--- config.mk ---
export PLATFORM = ihp-sg13g2
export DESIGN_NAME = rr_arbiter_lock
export DESIGN_NICKNAME = d
export VERILOG_FILES = /design/src/rtl/rr_arbiter_lock.sv
export SDC_FILE = /design/constraint.sdc
export NUM_CORES = 1
export LEC_CHECK = 0
export BUFFER_PORTS_ARGS = -buffer_cell sg13g2_buf_2
export CORE_AREA = 20 20 83 86
export CTS_CLUSTER_SIZE = 8
export DETAILED_ROUTE_END_ITERATION = 10
export DIE_AREA = 0 0 103 106
export PLACE_DENSITY = 0.81
export REMOVE_ABC_BUFFERS = 1
export SYNTH_ARGS = -nofsm -noshare
export SYNTH_HDL_FRONTEND = slang
export SYNTH_SLANG_ARGS = --single-unit
export TNS_END_PERCENT = 30
--- constraint.sdc ---
create_clock -name clk -period 2.6 [get_ports clk]
set_clock_uncertainty 0.1 [all_clocks]
set_input_delay 0.26 -clock clk [delete_from_list [all_inputs] [get_ports clk]]
set_output_delay 0.26 -clock clk [all_outputs]
set_load 0.02 [all_outputs]
--- src/rtl/rr_arbiter_lock.sv ---
// N-way round-robin arbiter with registered one-hot/encoded grant and per-requester
// bus locking, bounded by MAX_HOLD consecutive cycles so a locked owner cannot starve others.
module rr_arbiter_lock #(
    parameter int unsigned NUM_REQ  = 4,
    parameter int unsigned MAX_HOLD = 8,
    localparam int unsigned IDX_W   = $clog2(NUM_REQ)
) (
    input  logic               clk,
    input  logic               rst,
    input  logic [NUM_REQ-1:0] req,
    input  logic [NUM_REQ-1:0] lock,
    output logic [NUM_REQ-1:0] grant,
    output logic [IDX_W-1:0]   grant_idx,
    output logic               grant_valid,
    output logic [IDX_W-1:0]   last
);

    typedef enum logic [1:0] {
        StIdle,
        StGrant,
        StLocked
    } state_e;

    state_e             state_q, state_d;
    logic [NUM_REQ-1:0] grant_q, grant_d;
    logic [IDX_W-1:0]   grant_idx_q, grant_idx_d;
    logic               grant_valid_q, grant_valid_d;
    logic [IDX_W-1:0]   last_q, last_d;
    logic [7:0]         hold_q, hold_d;

    logic [IDX_W-1:0]   holder;
    logic [NUM_REQ-1:0] holder_oh;
    logic [NUM_REQ-1:0] arb_mask;
    logic [IDX_W-1:0]   winner;
    logic               keep;
    logic               holder_locked;

    // First asserted bit of mask searching last+1, last+2, ... and ending at ptr itself.
    function automatic logic [IDX_W-1:0] rr_pick(input logic [NUM_REQ-1:0] mask,
                                                 input logic [IDX_W-1:0]   ptr);
        logic [IDX_W-1:0] win;
        logic [IDX_W-1:0] cand;
        logic             found;
        int               idx;
        win   = ptr;
        found = 1'b0;
        for (int off = 1; off <= int'(NUM_REQ); off++) begin
            idx  = (int'(ptr) + off) % int'(NUM_REQ);
            cand = IDX_W'(idx);
            if (!found && mask[cand]) begin
                win   = cand;
                found = 1'b1;
            end
        end
        return win;
    endfunction

    always_comb begin
        holder            = grant_idx_q;
        holder_oh         = '0;
        holder_oh[holder] = 1'b1;
        holder_locked     = (state_q == StLocked) && req[holder] && lock[holder];
        keep              = 1'b0;
        arb_mask          = req;
        if (holder_locked) begin
            if (MAX_HOLD == 0 || int'(hold_q) < int'(MAX_HOLD) - 1) begin
                keep = 1'b1;
            end else if ((req & ~holder_oh) != '0) begin
                // Hold window expired: the owner steps aside if anyone else is waiting.
                arb_mask = req & ~holder_oh;
            end
        end
        winner = rr_pick(arb_mask, last_q);
    end

    always_comb begin
        state_d       = state_q;
        grant_d       = grant_q;
        grant_idx_d   = grant_idx_q;
        grant_valid_d = grant_valid_q;
        last_d        = last_q;
        hold_d        = hold_q;
        if (keep) begin
            hold_d = (hold_q == 8'hFF) ? hold_q : hold_q + 8'd1;
        end else if (arb_mask == '0) begin
            state_d       = StIdle;
            grant_d       = '0;
            grant_valid_d = 1'b0;
            hold_d        = 8'd0;
        end else begin
            grant_d         = '0;
            grant_d[winner] = 1'b1;
            grant_idx_d     = winner;
            grant_valid_d   = 1'b1;
            last_d          = winner;
            hold_d          = 8'd0;
            state_d         = lock[winner] ? StLocked : StGrant;
        end
    end

    always_ff @(posedge clk) begin
        if (rst) begin
            state_q       <= StIdle;
            grant_q       <= '0;
            grant_idx_q   <= '0;
            grant_valid_q <= 1'b0;
            last_q        <= IDX_W'(NUM_REQ - 1);
            hold_q        <= 8'd0;
        end else begin
            state_q       <= state_d;
            grant_q       <= grant_d;
            grant_idx_q   <= grant_idx_d;
            grant_valid_q <= grant_valid_d;
            last_q        <= last_d;
            hold_q        <= hold_d;
        end
    end

    assign grant       = grant_q;
    assign grant_idx   = grant_idx_q;
    assign grant_valid = grant_valid_q;
    assign last        = last_q;

endmodule
==> metrics.cfg, run 1 <==
[global_routing]
grt_util_all_layers=0.0528
antenna_found_initial=0
grt_pass1_wl_mm=6.31
grt_pass1_vias=1041
grt_max_degree=9
overflow=0

[route]
metal3RoutedLength_mm=1.72
firstDrtPassIters=4
ant_nets=0
first_iter_violations=106
top_layer=Metal5
vias_per_cell=6.03
wirelength_metal2_mm=1.98
via_count=1073
wl_mm=3.91
wl_metal4_um=202
drcViolationCount=0
wl_per_cell_um=22.0

[placed_design]
dp_hpwl_mm=3.27
portBuffers=18
gp_congestion=0.541

[clock_network]
clock-sinks=19
root_buffer=buf_2
ctsResizeCount=0
htree_num_levels=2
clk_pin_slew_ps=70
cts_setup_buffers=0
hold_buffers=0
clkLatencyLatePin_ps=190
cts_tree=built
cts.path.max_buffers=2
cts_made_buffers=5

[worst_setup_path]
critPathCaptureType=flip-flop
critPathKind=flip-flop to flip-flop
crit_required_ps=2560
startpoint_type=flip-flop
crit_path_max_incr_delay_ps=230
crit_fanout=7
arrival_ps=1730
cp_slowest_cell=dfrbpq_1
worstPathCellList=buf_1 > nand2_1 > nor3_1 > a21oi_1 > a221oi_1 > mux2_1 > and3_2 > nor2_1 > o21ai_1

[power]
seqPwrFrac=0.681
p_sw_w=0.000135
leakagePower_nw=93.0
vdd_drop_max_mv=3.68
p_sw_frac=0.214
power.internal_w=0.000498
power_density_mw_per_mm2=267
p_clk_frac=0.159
combPwrFrac=0.161

[floorplan]
die_h_um=106
dieWidth_um=103
taps=0
core_area_mm2=0.00377
start_util=0.532
die_area_mm2=0.0109
rows=16
pin_count=19

[logic_synthesis]
avgSynthCellArea_um2=15.2
synth_cell_types=28
seq_area_frac_synth=0.464
synth_cells=132
yosys_warnings=1
syn_area_mm2=0.00201
yosys_register_bits=19

[timing]
worstMarginPinSlew_ps=334
fin_crit_sh=0.680
hold_viol_final=0
period_needed_ps=1770
setup_viol=0
drv_slew=0
tns_ps=0
relSlewSlack=0.867
rsz0062_at_grt=no
drv_fanout=0
fmax_mhz=566

[final_layout]
nets=189
antennaDiodeCount=0
fillerInstances=217
final_layout_size_suffix_gt1_frac=0.174
utilization=0.629
multi_input_area_um2=969
seq_area_um2=931
area_delta_synth_final_pct=18.3

[run_status]
status=complete, no violations

[min_path]
hp-class=input port to flip-flop

[flow_run]
timing.max_cap.violations=0

-- worst max-delay path: cells and delay by family, from the launching register on --
family                 cells  cell delay [ps]
AND/OR/NAND/NOR            4              560
buffers and inverters      1              170
flip-flops                 1              230
multiplexers               1              180
AO/OA/AOI/OAI              3              400
-- state kept, by name (all words and copies together), names as in the netlist --
signal / count
state_q: 2
hold_q: 8
grant_valid: 1
last: 2
grant: 4
grant_idx: 2
-- area by class of cell --
cell class,instances,area share
Sequential cell,19,0.392
Clock buffer,5,0.0191
Timing Repair Buffer,19,0.0719
Tie cell,24,0.0734
Multi-Input combinational cell,96,0.408
Clock inverter,1,0.00229
Inverter,14,0.0329
-- path summary, 6_finish.rpt --
check | from | to | slack [ps] | cells past startpoint
max | grant_idx[0]$_SDFFE_PP0P_ | state_q[1]$_SDFFE_PP0N_ | 830 | 9
min reg2reg | grant[2]$_SDFFE_PP0N_ | grant[2]$_SDFFE_PP0N_ | 210 | 2
min | rst | grant_valid$_SDFFE_PP0N_ | 110 | 2
max reg2reg | grant_idx[0]$_SDFFE_PP0P_ | state_q[1]$_SDFFE_PP0N_ | 830 | 9
-- synth_stat cells --
| library cell | number | share of area |
|---|---|---|
| a21oi_1 | 8 | 0.036 |
| inv_1 | 13 | 0.035 |
| nor3_1 | 9 | 0.041 |
| a221oi_1 | 2 | 0.014 |
| o21ai_1 | 11 | 0.050 |
| nand3_1 | 8 | 0.036 |
| nand4_1 | 1 | 0.0054 |
| nand2b_1 | 1 | 0.0045 |
| and3_2 | 1 | 0.0063 |
| inv_2 | 1 | 0.0036 |
| or4_1 | 1 | 0.0072 |
| tiehi | 1 | 0.0036 |
| nand2_1 | 10 | 0.036 |
| nor4_1 | 3 | 0.016 |
| nor4_2 | 1 | 0.011 |
| and3_1 | 3 | 0.019 |
| nor3_2 | 3 | 0.024 |
| a21o_1 | 4 | 0.025 |
| a21oi_2 | 2 | 0.014 |
| tielo | 1 | 0.0036 |
| nand3b_1 | 4 | 0.025 |
| or3_1 | 1 | 0.0063 |
| a22oi_1 | 4 | 0.022 |
| mux2_1 | 2 | 0.018 |
| nor2_1 | 14 | 0.051 |
| dfrbpq_1 | 19 | 0.46 |
| buf_4 | 1 | 0.0072 |
| and2_1 | 3 | 0.014 |
-- stage by stage --
step           instances  power (W)  hold WS [ps]  instance area [um2]  setup WS [ps]
2_1_floorplan        153   0.000499           174                 2150           1130
3_3_place_gp         172   0.000533           189                 2320            940
3_5_place_dp         172   0.000537           198                 2320            891
4_1_cts              178   0.000635           101                 2370            872
5_1_grt              178   0.000657          94.7                 2370            733
6_report             178   0.000633           105                 2370            833
-- kinds of logic (layout without fill, tap and decap cells) --
| family | count (synthesis) | after routing | share of synthesized area |
|---|---|---|---|
| compound gates | 31 | 31 | 0.162 |
| buf+inv | 15 | 39 | 0.0461 |
| flops | 19 | 19 | 0.464 |
| mux | 2 | 2 | 0.0181 |
| other cells | 2 | 24 | 0.00723 |
| simple gates | 63 | 63 | 0.303 |
-- routing by layer --
layer,up-vias,track usage
Metal1,550,-
Metal2,480,0.137
Metal3,41,0.0790
Metal4,2,0.00414
Metal5,-,0
-- layout by cell type, fill, tap and decap left out --
| master | instances |
|---|---|
| a21o_1 | 4 |
| a21oi_1 | 8 |
| a21oi_2 | 2 |
| a221oi_1 | 2 |
| a22oi_1 | 4 |
| and2_1 | 3 |
| and3_1 | 3 |
| and3_2 | 1 |
| buf_1 | 1 |
| buf_2 | 23 |
| dfrbpq_1 | 19 |
| inv_1 | 14 |
| inv_2 | 1 |
| mux2_1 | 2 |
| nand2_1 | 10 |
| nand2b_1 | 1 |
| nand3_1 | 8 |
| nand3b_1 | 4 |
| nand4_1 | 1 |
| nor2_1 | 14 |
| nor3_1 | 9 |
| nor3_2 | 3 |
| nor4_1 | 3 |
| nor4_2 | 1 |
| o21ai_1 | 11 |
| or3_1 | 1 |
| or4_1 | 1 |
| tiehi | 19 |
| tielo | 5 |
-- power groups by stage --
stage                     Clock, W  Combinational, W  Sequential (W)
after global placement           0         0.0000968        0.000436
after floorplan                  0         0.0000570        0.000442
after CTS                 0.000103          0.000101        0.000431
after global routing      0.000112          0.000113        0.000432
after detailed placement         0          0.000100        0.000437
final                     0.000100          0.000102        0.000431
(Power assumes the default switching activity.)
==> inputs of run 2 (changes only) <==
Settings changed: CORE_AREA 20 20 83 86 to default, CORE_MARGIN from default to 20, CORE_UTILIZATION from default to 50, DIE_AREA 0 0 103 106 to default, PLACE_DENSITY 0.81 to 0.83.
Clock period 2.6 ns to 1.5 ns, I/O delays scaled along.
==> metrics.cfg, run 2 (synthesis gave the netlist of run 1 again) <==
[placed_design]
dp_hpwl_mm=3.11
portBuffers=18
gp_congestion=0.528
dp.cells=179
pre_cts_slack_ps=-30.4
placed_area_mm2=0.00238

[clock_network]
clock-sinks=19
cts_tree=built
root_buffer=buf_2
cts.path.max_buffers=2
clkLatencyLatePin_ps=180
clk_pin_slew_ps=60
cts_made_buffers=5
htree_num_levels=2

[worst_setup_path]
r2r_slack_ps=-70
crit_required_ps=1470
worst_r2r_path_depth=10
crit_path_max_incr_delay_ps=210
crit_cells=10
crit_fanout=3
critPathKind=flip-flop to flip-flop
startpoint_type=flip-flop
path_delay_family=simple AND/OR/NAND/NOR gates
cp_slowest_cell=or3_1
worstPathCellList=nor3_2 > nand3_1 > buf_1 > buf_2 > nand3_1 > a221oi_1 > or3_1 > o21ai_1 > and3_1 > o21ai_1
cp_num_buf_inv=2
arrival_ps=1540
critPathCaptureType=flip-flop

[final_layout]
fillerInstances=199
layoutNonFillerInstCount=200
seq_area_um2=940
nets=211
area_delta_synth_final_pct=30.7
largest_reg_flops=8
largest-register=hold_q
utilization=0.690
final_cell_mix=buf_2, tiehi, inv_1, dfrbpq_1, buf_1
final_cell_area_mm2=0.00262
final_common_cell=buf_2
multi_input_area_mm2=0.00103
final_layout_size_suffix_gt1_frac=0.280
antennaDiodeCount=0

[timing]
relSlewSlack=0.925
drv_slew=0
rsz0062_at_grt=yes
period_needed_ps=1570
setup_viol=7
fmax_mhz=637
fin_crit_sh=1.05
worstMarginPinSlew_ps=188
worst_slack_ps=-70.7
drv_fanout=0
hold_viol_final=0
tns_ps=-253

[global_routing]
grt_pass1_vias=1047
grt_pass1_wl_mm=6.07
grt_max_degree=9
overflow=0
antenna_found_initial=0
grt_util_all_layers=0.0513

[route]
via_count=1122
wirelength_metal2_mm=2.18
wl_per_cell_um=20.3
drcViolationCount=0
firstDrtPassIters=4
ant_nets=0
vias_per_cell=5.61
metal3RoutedLength_mm=1.63
wl_mm=4.05
first_iter_violations=72
wl_metal4_um=244

[power]
vdd_drop_max_mv=7.44
power_density_mw_per_mm2=427
p_clk_frac=0.154
leakagePower_nw=85.3
p_sw_frac=0.215
power.internal_w=0.000879
combPwrFrac=0.178
p_sw_w=0.000241
seqPwrFrac=0.668

[flow_run]
timing.max_cap.violations=0

[floorplan]
core_area_mm2=0.00380
die_area_mm2=0.0107
die_h_um=103
start_util=0.528
pin_count=19
rows=16
taps=0
dieWidth_um=103

[min_path]
hold-path-cell-count=4
hp-class=input port to flip-flop

[run_status]
violations=negative setup slack
status=complete, but fails checks

## run 2: timing repair
item	in CTS	in global routing
endpoints found under the hold margin	0	1
gates resized for setup	7	15
hold buffers	0	1
endpoints found under the setup margin	7	13
setup buffers	9	6
pin swaps	6	17
## run 2: power by group through the flow
stage | Combinational [W] | Sequential (W) | Clock, W
floorplan | 0.0000987 | 0.000767 | 0
global placement | 0.000175 | 0.000752 | 0
detailed placement | 0.000178 | 0.000755 | 0
CTS | 0.000188 | 0.000746 | 0.000175
global route | 0.000215 | 0.000750 | 0.000190
finish | 0.000200 | 0.000748 | 0.000173
## run 2: through the flow
step	total power, W	hold WS (ps)
after CTS	0.00111	2.23
after global routing	0.00115	130
final	0.00112	113
after detailed placement	0.000933	198
after global placement	0.000927	185
after floorplan	0.000866	103
## run 2: area by class of cell
cell class / count / area share
sequential: 19 / 0.358
timing repair buffer: 41 / 0.136
clock buffer: 5 / 0.0173
clock inverter: 1 / 0.00207
multi-input combinational: 96 / 0.391
inverter: 14 / 0.0297
tie: 24 / 0.0664
## run 2: routing by layer
layer | part of all wire | up-vias | GRT usage
Metal1 | - | 593 | -
Metal2 | 0.54 | 484 | 0.142
Metal3 | 0.40 | 45 | 0.0726
Metal4 | 0.060 | 0 | 0
Metal5 | 0 | - | 0
## run 2: worst paths after layout
path | end | from
worst min-delay path | state_q[0]$_SDFFE_PP0N_ | lock[3]
worst min register to register | hold_q[0]$_SDFFE_PP0N_ | hold_q[0]$_SDFFE_PP0N_
worst max-delay path | state_q[1]$_SDFFE_PP0N_ | hold_q[7]$_SDFFE_PP0N_
worst max register to register | state_q[1]$_SDFFE_PP0N_ | hold_q[7]$_SDFFE_PP0N_
## run 2: worst register-to-register path, stage by stage, from the launching register on
cell	delay, ps
dfrbpq_2	200
nor3_2	120
nand3_1	140
buf_1	100
buf_2	90
nand3_1	60
a221oi_1	110
or3_1	210
o21ai_1	130
and3_1	150
o21ai_1	50
==> inputs of run 3 (changes only) <==
Settings changed: SETUP_SLACK_MARGIN from default to 0.3.
==> metrics.cfg, run 3 (synthesis gave the netlist of run 1 again) <==
[run_status]
status=complete, but fails checks
violations=negative setup slack

[placed_design]
gp_congestion=0.528
dp_hpwl_mm=3.11
pre_cts_slack_ps=-30.4
dp.cells=179
placed_area_mm2=0.00238
portBuffers=18

[route]
first_iter_violations=80
ant_nets=0
wl_mm=4.01
drcViolationCount=0
firstDrtPassIters=4
wl_per_cell_um=20.5
via_count=1129
vias_per_cell=5.76

[floorplan]
dieWidth_um=103
start_util=0.528
die_h_um=103
core_area_mm2=0.00380
taps=0
pin_count=19
rows=16
die_area_mm2=0.0107

[clock_network]
cts_made_buffers=5
cts.path.max_buffers=2
root_buffer=buf_2
clk_pin_slew_ps=60
htree_num_levels=2
clock-sinks=19
cts_tree=built
clkLatencyLatePin_ps=190

[final_layout]
seq_area_um2=940
multi_input_area_mm2=0.00103
final_cell_area_mm2=0.00259
final_common_cell=buf_2
nets=207
area_delta_synth_final_pct=29.1
final_layout_size_suffix_gt1_frac=0.270
largest_reg_flops=8
layoutNonFillerInstCount=196
antennaDiodeCount=0
fillerInstances=197
final_cell_mix=buf_2, tiehi, inv_1, dfrbpq_1, buf_1
largest-register=hold_q

[timing]
fmax_mhz=651
worst_slack_ps=-35.9
fin_crit_sh=1.02
rsz0062_at_grt=yes
hold_viol_final=0
worstMarginPinSlew_ps=208
relSlewSlack=0.917
setup_viol=6
drv_fanout=0
tns_ps=-83.9
drv_slew=0
period_needed_ps=1540

[worst_setup_path]
critPathCaptureType=flip-flop
startpoint_type=flip-flop
reg2reg_to=state_q[1]$_SDFFE_PP0N_
worst_r2r_path_depth=10
crit_required_ps=1480
r2r_slack_ps=-40
reg2reg_from=hold_q[3]$_SDFFE_PP0N_
critPathKind=flip-flop to flip-flop
arrival_ps=1510
crit_fanout=3

[min_path]
min_to=state_q[0]$_SDFFE_PP0N_
min_from=lock[3]
hp-class=input port to flip-flop
hold-path-cell-count=4

[flow_run]
timing.max_cap.violations=0

[global_routing]
grt_pass1_vias=1056
grt_util_all_layers=0.0513
antenna_found_initial=0
grt_max_degree=9
grt_pass1_wl_mm=6.11
overflow=0

[power]
power_w=0.00112
vdd_drop_max_mv=6.54
leakagePower_nw=87.1
power_density_mw_per_mm2=432

==> run 3: cell count changes in the layout (fill, tap and decap cells not counted), sizes merged <==
cell / delta
buf: -4
==> run 3: final cells by class <==
class	instances	share of cell area
clock inverter	1	0.00210
clock buffer	5	0.0175
tie	24	0.0672
timing repair buffer	37	0.124
multi-input combinational	96	0.396
sequential	19	0.363
inverter	14	0.0301
==> run 3: worst max-delay path, cell delays in order, from the launching register on <==
cell and delay, ps:
dfrbpq_2 190, nor3_2 120, nand3_1 180, buf_1 110, buf_2 80, nand2_1 30
a221oi_1 100, or3_1 200, o21ai_1 130, and3_1 140, o21ai_1 50
==> run 3: how the worst max path moves through the flow <==
stage                                         start                      end  slack, ps  depth (start not counted)
after global placement    grant_idx[0]$_SDFFE_PP0P_  state_q[1]$_SDFFE_PP0N_         20                          8
final                        hold_q[3]$_SDFFE_PP0N_  state_q[1]$_SDFFE_PP0N_        -40                         10
after detailed placement    state_q[0]$_SDFFE_PP0N_    grant[1]$_SDFFE_PP0N_        -30                          8
after global routing         hold_q[3]$_SDFFE_PP0N_  state_q[1]$_SDFFE_PP0N_       -160                          9
after floorplan           grant_idx[1]$_SDFFE_PP0P_  state_q[1]$_SDFFE_PP0N_         30                          8
after CTS                    hold_q[3]$_SDFFE_PP0N_  state_q[1]$_SDFFE_PP0N_        -20                          9
==> run 3: report_power, final <==
group	internal, W	switching, W
registers	0.000727	0.0000217
logic	0.0000830	0.000115
clock network	0.0000682	0.000104
total	0.000878	0.000241
==> run 3: per-layer routing <==
| layer | track usage | vias up | share of wire | routed length (um) |
|---|---|---|---|---|
| Metal5 | 0 | - | 0.0020 | 8 |
| Metal4 | 0 | 2 | 0.072 | 289 |
| Metal3 | 0.0743 | 56 | 0.41 | 1630 |
| Metal2 | 0.140 | 484 | 0.52 | 2080 |
| Metal1 | - | 587 | - | - |
==> run 3: per-stage QoR <==
stage / hold WS, ps / util
final: 119 / 0.681
after floorplan: 103 / -
after CTS: 2.76 / 0.671
after detailed placement: 198 / 0.625
after global routing: 143 / 0.681
after global placement: 185 / 0.625
==> run 3: timing repair <==
action / CTS / global route
hold buffers: 0 / 1
endpoints found under the setup margin: 14 / 14
pin swaps: 18 / 6
endpoints found under the hold margin: 0 / 1
resized for setup: 15 / 4
setup buffers: 8 / 2
